==> config.mk <==
export PLATFORM = asap7
export DESIGN_NAME = mod_updown_counter
export DESIGN_NICKNAME = d
export VERILOG_FILES = /design/src/rtl/mod_updown_counter.sv
export SDC_FILE = /design/constraint.sdc
export NUM_CORES = 1
export LEC_CHECK = 0
export BUFFER_PORTS_ARGS = -buffer_cell BUFx3_ASAP7_75t_R
export CORE_UTILIZATION = 23
export CORNER = WC
export CTS_BUF_LIST = BUFx16f_ASAP7_75t_R
export DETAILED_ROUTE_END_ITERATION = 10
export GPL_ROUTABILITY_DRIVEN = 0
export HOLD_SLACK_MARGIN = 8.0
export REMOVE_ABC_BUFFERS = 1
export SKIP_LAST_GASP = 1
export SYNTH_ARGS = -nofsm -noshare
export SYNTH_HDL_FRONTEND = slang
export SYNTH_SLANG_ARGS = --single-unit
==> constraint.sdc <==
# times in ps, capacitances in fF
create_clock -name clock -period 660 [get_ports clock]
set_input_delay 66 -clock clock [delete_from_list [all_inputs] [get_ports clock]]
set_output_delay 66 -clock clock [all_outputs]
set_load 0.5 [all_outputs]
==> src/rtl/mod_updown_counter.sv <==
// Parametrised up/down counter with modulus, parallel load, clear, wrap or
// saturate at the terminal value, and a combinational cascade terminal count.
module mod_updown_counter #(
  parameter int unsigned WIDTH     = 8,
  parameter logic [31:0] MAX_COUNT = 32'd255,
  parameter bit          SATURATE  = 1'b0
) (
  input  logic             clock,
  input  logic             resetn,
  input  logic             clear,
  input  logic             load,
  input  logic [WIDTH-1:0] load_value,
  input  logic             enable,
  input  logic             up,
  output logic [WIDTH-1:0] count,
  output logic             tc,
  output logic             wrapped,
  output logic             saturated
);

  localparam logic [WIDTH-1:0] MAX_VAL = MAX_COUNT[WIDTH-1:0];
  localparam logic [WIDTH-1:0] ONE     = {{(WIDTH-1){1'b0}}, 1'b1};

  function automatic logic [WIDTH-1:0] clamp_load(input logic [WIDTH-1:0] v);
    return (v > MAX_VAL) ? MAX_VAL : v;
  endfunction

  function automatic logic at_terminal(input logic [WIDTH-1:0] v, input logic dir_up);
    return dir_up ? (v == MAX_VAL) : (v == '0);
  endfunction

  logic             terminal;
  logic [WIDTH-1:0] load_clamped;
  logic [WIDTH-1:0] count_nxt;
  logic             wrapped_nxt;
  logic             saturated_nxt;

  assign terminal     = at_terminal(count, up);
  assign load_clamped = clamp_load(load_value);
  assign tc           = enable & terminal;

  // Next-state selection: clear > load > enable > hold
  always_comb begin
    count_nxt     = count;
    wrapped_nxt   = 1'b0;
    saturated_nxt = saturated;
    if (clear) begin
      count_nxt     = '0;
      saturated_nxt = 1'b0;
    end else if (load) begin
      count_nxt     = load_clamped;
      saturated_nxt = SATURATE & at_terminal(load_clamped, up);
    end else if (enable) begin
      if (!terminal) begin
        count_nxt     = up ? (count + ONE) : (count - ONE);
        saturated_nxt = 1'b0;
      end else if (SATURATE) begin
        saturated_nxt = 1'b1;
      end else begin
        count_nxt   = up ? '0 : MAX_VAL;
        wrapped_nxt = 1'b1;
      end
    end
  end

  // Count register stage
  always_ff @(posedge clock or negedge resetn) begin
    if (!resetn) begin
      count     <= '0;
      wrapped   <= 1'b0;
      saturated <= 1'b0;
    end else begin
      count     <= count_nxt;
      wrapped   <= wrapped_nxt;
      saturated <= saturated_nxt;
    end
  end

endmodule

* After elaboration in Yosys (flattened, before gate mapping)
Cells that the tools add are included.
Storage, ports and cells: register bits after elaboration 10, bits in latches 0, memory bits (writable) 0, bits in read-only memories 0, output and inout port bits 11, word-level logic and storage cells 26, memories 0
Cells by class: add/subtract/negate cells 2, multipliers 0, div/mod/pow operators 0, $lt $le $gt $ge 0, equal/unequal tests 2, shift operators 0, multiplexer cells 15, bitwise logic cells 1, reductions and logical operators 3
Operators by type and width (number):
- $mux W8 | 6
- $mux W1 | 9
- $add A8 B1 Y8 const B | 1
- $eq A8 B8 Y1 const B | 1
- $logic_not A8 Y1 | 1
- $sub A8 B1 Y8 const B | 1
- $ne A3 B3 Y1 const B | 1
- $reduce_bool A3 Y1 | 1
- $reduce_and A2 Y1 | 1
- $and A1 B1 Y1 | 1

* Logic depth before layout (Yosys ltp)
Gate-level depths: netlist (run 1).
depth after elaboration 6, mapped depth 6, depth with buffers taken out 6

* Worst setup path before layout (run 1)
No wires, ideal clock.
kind register to register, from register count[0], to register count[6], setup time 34.4 ps, arrival time 425.9 ps, data required time 625.6 ps, path slack 199.6 ps, cell stages (with the launch flop) 7, path buffers 0, clock period less this slack 460.4 ps, path through DFFASRHQNx1 > FAx1 > INVx1 > OR4x2 > AO22x1 > XNOR2x2 > AO31x2
Between the ends: longest elaborated chain between the ends 6, elaborated cells between the ends (all ways) 10, classes of those cells add/sub: 2; eq/ne: 1; mux: 6; reduce/logical: 1
RTL lines:
- start: declaration | RTL line 15 | output logic [WIDTH-1:0] count,
- start signal: assignment | RTL line 73 | count <= count_nxt;
- $sub A8 B1 Y8, or another cell as far along | RTL line 55 | count_nxt = up ? (count + ONE) : (count - ONE);
- $mux W8 or $mux W1 (tied branches) | RTL line 55, 29
- $mux W8 (*) | RTL line 54 | if (!terminal) begin
- $mux W8 (*) | RTL line 53 | end else if (enable) begin
- $mux W8 (*) | RTL line 50 | end else if (load) begin
- $mux W8 (*) | RTL line 47 | if (clear) begin
Mark *: on every way between the ends. The rest lies on a longest branch, timed or not. The select of a mux whose other input is x is not followed. A chain may end at the register's enable or synchronous reset.

* Worst setup path in the final report (run 1)
from register count[0], to output tc
Between the ends: longest elaborated chain between the ends 3, elaborated cells between the ends (all ways) 4, classes of those cells eq/ne: 1; mux: 1; bitwise: 1; reduce/logical: 1
RTL lines:
- $eq A8 B8 Y1 or $logic_not A8 Y1 (tied branches) | RTL line 29 | return dir_up ? (v == MAX_VAL) : (v == '0);
- $mux W1 (*) | RTL line 29
- $and A1 B1 Y1 (*) | RTL line 40 | assign tc = enable & terminal;
- end: declaration | RTL line 16 | output logic tc,
Mark *: on every way between the ends. The rest lies on a longest branch, timed or not.

==> results of run 1 <==
-- worst reg2reg max path: stages (launching register included) --
cell and delay, ps:
DFFASRHQNx1 132, FAx1 84, INVx1 44, OR4x2 73, AO22x1 44, XNOR2x2 46
AO31x2 30
-- how the worst min path moves through the flow --
stage                 from  slack (ps)        to  cells after the start
finish              resetn          15  count[7]                      1
detailed placement  resetn          65   wrapped                      1
floorplan           resetn          38  count[0]                      0
CTS                 resetn          15  count[0]                      1
global placement    resetn          65   wrapped                      1
global route        resetn          16   wrapped                      1
-- power breakdown --
part           switching, mW  leakage, nW  internal [mW]
Combinational        0.00662          134         0.0112
Sequential           0.00218         18.8         0.0102
Clock                0.00652         21.6         0.0247
Total                 0.0153          174         0.0461
-- per-layer routing --
metal / GRT usage / routed length (µm)
M2: 0.0853 / 99
M6: 0 / 0
M7: 0 / 0
M5: 0.0182 / 10
M3: 0.0724 / 121
M4: 0.0279 / 36
-- cell usage after synthesis --
cell type	n
INVx1	14
AND2x2	9
DFFASRHQNx1	9
AO21x1	7
OA21x2	6
XNOR2x2	6
AO32x1	4
BUFx2	4
XOR2x2	4
AND4x1	3
AO31x2	3
NAND2x1	3
NOR2x1	3
OA211x2	3
AND4x2	2
BUFx3	2
OR3x1	2
AO21x2	1
AO22x1	1
BUFx6f	1
FAx1	1
OR2x2	1
OR4x1	1
OR4x2	1
OR5x1	1
TIEHIx1	1
TIELOx1	1
XNOR2x1	1
-- stage by stage --
step	cell area (µm²)	hold WS (ps)	cells	setup slack [ps]
after CTS	16.4	14.9	175	172
after detailed placement	15.4	65.2	171	181
after global routing	16.4	15.6	175	160
after floorplan	11.9	37.8	96	200
after global placement	15.4	64.7	171	190
final	16.4	15.5	175	174
-- state kept, by name, indices dropped and copies added (netlist names) --
register / cells
wrapped: 1
count: 8
-- final cells by class --
class	count	area [µm²]
fill	262	34.4
multi-input combinational	63	7.41
sequential	9	3.41
timing repair buffer	23	2.01
tap	52	1.52
clock buffer	3	0.962
inverter	14	0.612
tie	10	0.437
clock inverter	1	0.0437
-- cells by family (layout without fill, tap and decap cells) --
logic type / count (synthesis) / count (layout) / synth area share
simple gates: 26 / 26 / 0.202
compound gates: 25 / 25 / 0.245
buf+inv: 21 / 41 / 0.101
xor+xnor: 11 / 11 / 0.147
flops: 9 / 9 / 0.281
other cells: 2 / 10 / 0.00721
fa+ha+maj: 1 / 1 / 0.0168
-- cells in the final DEF, fill, tap and decap left out --
cell type	synthesis	routed
OA21x2	6	6
AO21x1	7	7
XOR2x2	4	4
TIEHIx1	1	9
OR3x1	2	2
NOR2x1	3	3
AO31x2	3	3
OR2x2	1	1
BUFx3	2	23
AO22x1	1	1
AND4x1	3	3
OR5x1	1	1
OR4x2	1	1
NAND2x1	3	3
AND2x2	9	9
FAx1	1	1
AO32x1	4	4
INVx1	14	15
XNOR2x2	6	6
BUFx16f	0	3
OA211x2	3	3
AND4x2	2	2
OR4x1	1	1
TIELOx1	1	1
AO21x2	1	1
DFFASRHQNx1	9	9
XNOR2x1	1	1
==> out/metrics.csv, run 1 <==
metric,value,unit
num rows,26,
Synth Cell Area,12.1,µm²
hold_buf cts,0,
HPWL reported at the end of detailed placement,210,µm
reg-to-reg startpoint,count[0],
RSZ-0062 raised after global routing,false,
Pleak,174,nW
core area,50.8,µm²
CP endpoint kind,output pin,
Max stage delay on crit path,132,ps
worst min path class,input port to async pin,
1st-pass router iterations,2,
Final Critical Period,486,ps
Max Fclk,2060,MHz
DRC,0,
critical path required time,594,ps
total power,61.6,µW
H-tree level count,1,
worst rel slew slack,0.632,
Critical Path Source Type,register,
Worst Setup EP,tc,
Sum Neg Setup Slack,0,ps
share of cells above drive strength 1,0.504,
CTS tree,done,
Via density,5.27,
Yosys reg bits,9,
CP bufs+invs,1,
"logic depth of the worst path, buffers included",5,
Tot GR Track Use,0.0412,
clk sinks,9,
root buffer cell,BUFx16f,
crit path max fanout,8,
Worst-path clk slew,11,ps
Worst R2R Path Depth,6,
Mapped Cells,95,
WL/cell,1.53,µm
"Warnings, synthesis",1,
r2r endpoint,count[6],
vias in the first global route,895,
pwr dens,3760,nW/µm²
first-pass GRT wire length,430,µm
status,completed,
Crit path max-delay family,simple AND/OR/NAND/NOR gates,
largest area contributor in the netlist,DFFASRHQNx1,
area grow syn2layout,35.2,%
Post-Route Utilization,0.323,
"Seq/Total Area, Yosys",0.281,
number of antenna diodes,0,
final hold vios,0,
Tcrit/Tclk final,0.737,
Crit path arrival time,420,ps
post-route ant nets,0,
input/output buffers,23,
minimum setup slack among reg-to-reg paths,176,ps
worst setup path start,count[0],
syn_area_per_cell,0.128,µm²
largest net degree at the start of global routing,14,
initial cell density of the core,0.239,
height of the die,9.26,µm
Tightest Pin Transition,118,ps
DIE WIDTH,9.26,µm
WL final,268,µm
share of the synthesized area in the top cell type,0.281,
CTS resizes,0,
"top cells by area, synth","DFFASRHQNx1, XNOR2x2, AND2x2",
max-slew violation count,0,
Max Cap Viol,0,
critical-path cell list,OR4x1 > OR5x1 > NOR2x1 > OA21x2 > BUFx3,
via count,923,
Setup Viol. Count Final,0,
initial DRC count,12,
CTS Buffer Depth,2,
Worst path slowest cell,DFFASRHQNx1,
IO Count,25,
worst skew pair latency,48,ps
crit path kind,register to output pin,
TritonCTS buffer count,3,
Die Area,85.8,µm²
worst clock skew,1.44,ps
Post-CTS Setup Inserts,0,
synth unique cells,28,
worst-case vdd ir drop,1.21,mV
total gr overflow,0,
final net count,139,
Note: power is estimated with default switching activity, not from simulation.
==> inputs of run 2 (changes only) <==
Clock period 660 ps to 500 ps, I/O delays scaled along.
==> run 2 against run 1 <==
Net effect: core utilization grew 0.57 points; power grew 33%; clock-buffer cell count is the same; sequential power grew 26%; cell count grew 2.3%.
==> out/metrics.csv, run 2 (same netlist as run 1, synthesis figures left out) <==
metric,value,unit,change
status,completed,,unchanged
total gr overflow,0,,unchanged
Top reg by flops,count,,unchanged
root buffer cell,BUFx16f,,unchanged
fin area,16.7,µm²,was 16.4 µm²
CP endpoint kind,output pin,,unchanged
IO Count,25,,unchanged
"commonest non-fill, non-tap cell in the layout",BUFx3,,unchanged
number of antenna diodes,0,,unchanged
worst-case vdd ir drop,1.89,mV,was 1.21 mV
max-slew violation count,0,,unchanged
Post-DP Area,15.6,µm²,was 15.4 µm²
WL/cell,1.44,µm,was 1.53 µm
Pleak,178,nW,was 174 nW
largest net degree at the start of global routing,14,,unchanged
Worst-path clk slew,11,ps,about the same
initial DRC count,30,,was 12
Post-CTS Setup Inserts,0,,unchanged
core area,50.8,µm²,unchanged
Worst R2R Path Depth,6,,unchanged
Via density,5.35,,was 5.27
Max Cap Viol,0,,unchanged
CTS resizes,0,,unchanged
DIE WIDTH,9.26,µm,unchanged
Tcrit/Tclk final,0.957,,
H-tree level count,1,,unchanged
Post-Route Utilization,0.329,,was 0.323
Tightest Pin Transition,110,ps,was 118 ps
Crit path arrival time,428,ps,was 420 ps
clk sinks,9,,unchanged
share of cells above drive strength 1,0.520,,was 0.504
RSZ-0062 raised after global routing,false,,unchanged
crit path kind,register to output pin,,unchanged
final net count,143,,was 139
post-route ant nets,0,,unchanged
initial cell density of the core,0.239,,unchanged
DRC,0,,unchanged
critical-path cell list,BUFx2 > OR4x1 > OR5x1 > NOR2x1 > OA21x2 > BUFx3,,was OR4x1 > OR5x1 > NOR2x1 > OA21x2 > BUFx3
Final Critical Period,478,ps,
worst skew pair latency,48,ps,about the same
critical path required time,450,ps,was 594 ps
CP bufs+invs,2,,was 1
input/output buffers,23,,unchanged
worst clock skew,1.20,ps,was 1.44 ps
area grow syn2layout,37.6,%,was 35.2%
hold slack final,21.5,ps,was 15.5 ps
vias in the first global route,922,,was 895
Setup Viol. Count Final,0,,unchanged
height of the die,9.26,µm,unchanged
fill count,250,,was 262
first-pass GRT wire length,426,µm,was 430 µm
max reg flops,8,,unchanged
final hold vios,0,,unchanged
Critical Path Source Type,register,,unchanged
1st-pass router iterations,2,,unchanged
CTS Buffer Depth,2,,unchanged
Die Area,85.8,µm²,unchanged
pwr dens,4910,nW/µm²,was 3760 nW/µm²
worst min path class,input port to async pin,,unchanged
Max Fclk,2090,MHz,
TritonCTS buffer count,3,,unchanged
reg-to-reg startpoint,count[0],,unchanged
num rows,26,,unchanged
minimum setup slack among reg-to-reg paths,66,ps,was 176 ps
Sum Neg Setup Slack,0,ps,unchanged
Tot GR Track Use,0.0395,,was 0.0412
HPWL reported at the end of detailed placement,210,µm,about the same
worst rel slew slack,0.656,,was 0.632
WL final,258,µm,was 268 µm
CTS tree,done,,unchanged
r2r endpoint,count[6],,unchanged
most frequent cells in the layout,"BUFx3, INVx1, AND2x2, DFFASRHQNx1, TIEHIx1",,unchanged
crit path max fanout,7,,was 8
total power,81.9,µW,was 61.6 µW
Crit path max-delay family,simple AND/OR/NAND/NOR gates,,unchanged
Largest regs,"count x8, wrapped x1",,unchanged
Worst path slowest cell,DFFASRHQNx1,,unchanged
via count,957,,was 923
Max stage delay on crit path,101,ps,was 132 ps
## run 2: cell types whose count changed in the layout (fill, tap and decap cells not counted)
cell / previous run / this run
BUFx2: 0 / 4
## run 2: how the worst max path moves through the flow
stage,start,to,slack (ps),depth (start not counted)
after detailed placement,count[0],count[6],68,6
after global routing,count[0],tc,9,6
after CTS,count[0],tc,21,6
final,count[0],tc,22,6
after floorplan,count[0],count[6],40,6
after global placement,count[0],tc,72,6
## run 2: final cells by class
type	count	area, µm²	share of cell area
Timing Repair Buffer	27	2.30	0.138
Sequential cell	9	3.41	0.204
Clock buffer	3	0.962	0.0576
Tie cell	10	0.437	0.0262
Clock inverter	1	0.0437	0.00262
Inverter	14	0.612	0.0367
Multi-Input combinational cell	63	7.41	0.444
Tap cell	52	1.52	0.0908
## run 2: routing by layer
metal / up-vias / routed length (µm) / GRT usage / share of wire
M1: 371 / - / - / -
M2: 509 / 103 / 0.0863 / 0.40
M3: 64 / 109 / 0.0680 / 0.42
M4: 13 / 33 / 0.0246 / 0.13
M5: 0 / 12 / 0.0163 / 0.047
M6: 0 / 0 / 0 / 0
M7: - / 0 / 0 / 0
## run 2: where the power goes
group | switching (mW) | internal, mW
logic | 0.00968 | 0.0153
registers | 0.00203 | 0.0135
clock network | 0.00864 | 0.0326
total | 0.0203 | 0.0614
## run 2: metrics by stage
stage | setup slack [ps] | std cells
global placement | 72.4 | 174
finish | 21.7 | 179
global route | 8.66 | 179
floorplan | 39.6 | 96
CTS | 20.6 | 179
detailed placement | 67.6 | 174
## run 2: repair_timing
item,in CTS,in global routing
endpoints found under the setup margin,0,0
endpoints found under the hold margin,9,0
hold buffers,1,0
==> inputs of run 3 (changes only) <==
Settings changed: PLACE_DENSITY from default to 0.51.
==> run 3 against run 2 <==
Net effect: cell count did not move; clock power barely moved; first-iteration DRC count is 73% lower; design area stayed put; worst hold slack better by 1.2 ps; power is essentially flat; sequential share of layout area did not move; via count down 0.94%.
==> out/metrics.csv, run 3 (same netlist as run 1, synthesis figures left out) <==
metric,value,unit,change
largest net degree at the start of global routing,14,,unchanged
Pleak,178,nW,unchanged
critical path required time,450,ps,about the same
worst skew pair latency,48,ps,about the same
Top reg by flops,count,,unchanged
max-slew violation count,0,,unchanged
num rows,26,,unchanged
H-tree level count,1,,unchanged
reg-to-reg startpoint,count[0],,unchanged
IO Count,25,,unchanged
DRC,0,,unchanged
root buffer cell,BUFx16f,,unchanged
CP endpoint kind,output pin,,unchanged
Tightest Pin Transition,111,ps,was 110 ps
Via density,5.30,,was 5.35
area grow syn2layout,37.6,%,unchanged
input/output buffers,23,,unchanged
via count,948,,was 957
first-pass GRT wire length,437,µm,was 426 µm
pwr dens,4910,nW/µm²,about the same
Sum Neg Setup Slack,0,ps,unchanged
fill count,263,,was 250
initial cell density of the core,0.239,,unchanged
DIE WIDTH,9.26,µm,unchanged
M3 wire len,118,µm,was 109 µm
number of antenna diodes,0,,unchanged
worst-case vdd ir drop,1.87,mV,was 1.89 mV
HPWL reported at the end of detailed placement,211,µm,was 210 µm
crit path max fanout,7,,unchanged
max reg flops,8,,unchanged
total gr overflow,0,,unchanged
share of cells above drive strength 1,0.520,,unchanged
WL/cell,1.50,µm,was 1.44 µm
Largest regs,"count x8, wrapped x1",,unchanged
post-route ant nets,0,,unchanged
CTS Buffer Depth,2,,unchanged
GR peak layer,M2,,unchanged
worst min path class,input port to async pin,,unchanged
initial DRC count,8,,was 30
minimum setup slack among reg-to-reg paths,67,ps,was 66 ps
Tot GR Track Use,0.0411,,was 0.0395
worst rel slew slack,0.655,,was 0.656
clk sinks,9,,unchanged
status,completed,,unchanged
CTS resizes,0,,unchanged
M4 Use GR,0.0236,,was 0.0246
TritonCTS buffer count,3,,unchanged
1st-pass router iterations,2,,unchanged
crit path kind,register to output pin,,unchanged
r2r endpoint,count[6],,unchanged
Post-CTS Setup Inserts,0,,unchanged
Worst R2R Path Depth,6,,unchanged
Final Critical Period,482,ps,was 478 ps
Max Fclk,2080,MHz,was 2090 MHz
GR Layer Usage M2,0.0866,,was 0.0863
FF+latch area,3.41,µm²,unchanged
Crit path arrival time,432,ps,was 428 ps
Max Cap Viol,0,,unchanged
height of the die,9.26,µm,unchanged
CTS tree,done,,unchanged
"commonest non-fill, non-tap cell in the layout",BUFx3,,unchanged
RSZ-0062 raised after global routing,false,,unchanged
worst clock skew,1.46,ps,was 1.20 ps
core area,50.8,µm²,unchanged
Tcrit/Tclk final,0.964,,was 0.957
Critical Path Source Type,register,,unchanged
pre-CTS setup slack,69.8,ps,was 67.6 ps
multi-input logic area,7.41,µm²,unchanged
M4 WL post-DR,32,µm,was 33 µm
Setup Viol. Count Final,0,,unchanged
Die Area,85.8,µm²,unchanged
grt M3 use,0.0757,,was 0.0680
Worst-path clk slew,11,ps,about the same
final hold vios,0,,unchanged
M2 wire length,107,µm,was 103 µm
most frequent cells in the layout,"BUFx3, INVx1, AND2x2, DFFASRHQNx1, TIEHIx1",,unchanged
Final WS setup,18.1,ps,was 21.7 ps
final net count,143,,unchanged
vias in the first global route,954,,was 922
WL final,269,µm,was 258 µm
==> run 3: cell counts in the layout (fill, tap and decap cells not counted) <==
No cell type changed its count.
==> run 3: how the worst max path moves through the flow <==
stage                   from       end  slack (ps)  cells after the start
CTS                 count[0]        tc          16                      6
global route        count[0]        tc           7                      6
detailed placement  count[0]  count[6]          70                      6
finish              count[0]        tc          18                      6
floorplan           count[0]  count[6]          40                      6
global placement    count[0]        tc          69                      6
==> run 3: layout make-up <==
cell class / instances / area share
inverters: 14 / 0.0367
repair buffers: 27 / 0.138
clock buffers: 3 / 0.0576
flip-flops and latches: 9 / 0.204
well taps: 52 / 0.0908
tie cells: 10 / 0.0262
clock inverters: 1 / 0.00262
multi-input cells: 63 / 0.444
==> run 3: report_power, final <==
| group | leakage, nW | total, mW | switching, mW | internal (mW) |
|---|---|---|---|---|
| Sequential | 18.8 | 0.0156 | 0.00208 | 0.0135 |
| Clock | 21.6 | 0.0412 | 0.00857 | 0.0326 |
| Combinational | 138 | 0.0251 | 0.00972 | 0.0153 |
| Total | 178 | 0.0819 | 0.0204 | 0.0614 |
==> run 3: repair_timing <==
| item | 4_1_cts | 5_1_grt |
|---|---|---|
| endpoints found under the hold margin | 9 | 0 |
| hold buffers | 1 | 0 |
| endpoints found under the setup margin | 0 | 0 |
==> run 3: metal layers <==
layer	share of wire	vias up
M1	-	372
M4	0.12	12
M5	0.041	0
M7	0	-
M2	0.40	504
M6	0	0
M3	0.44	60
==> run 3: worst max-delay path: stages, from the launching register on <==
cell and delay (ps):
DFFASRHQNx1 102, BUFx2 56, OR4x1 63, OR5x1 84, NOR2x1 18, OA21x2 35, BUFx3 24
==> run 3: metrics by stage <==
step	util	area [µm²]	std cells	hold WS [ps]	power [mW]
2_1_floorplan	-	11.9	96	21.8	0.0333
3_3_place_gp	0.307	15.6	174	48.8	0.0407
3_5_place_dp	0.307	15.6	174	48.7	0.0408
4_1_cts	0.329	16.7	179	22.2	0.0824
5_1_grt	0.329	16.7	179	23.7	0.0848
6_report	0.329	16.7	179	22.7	0.0819
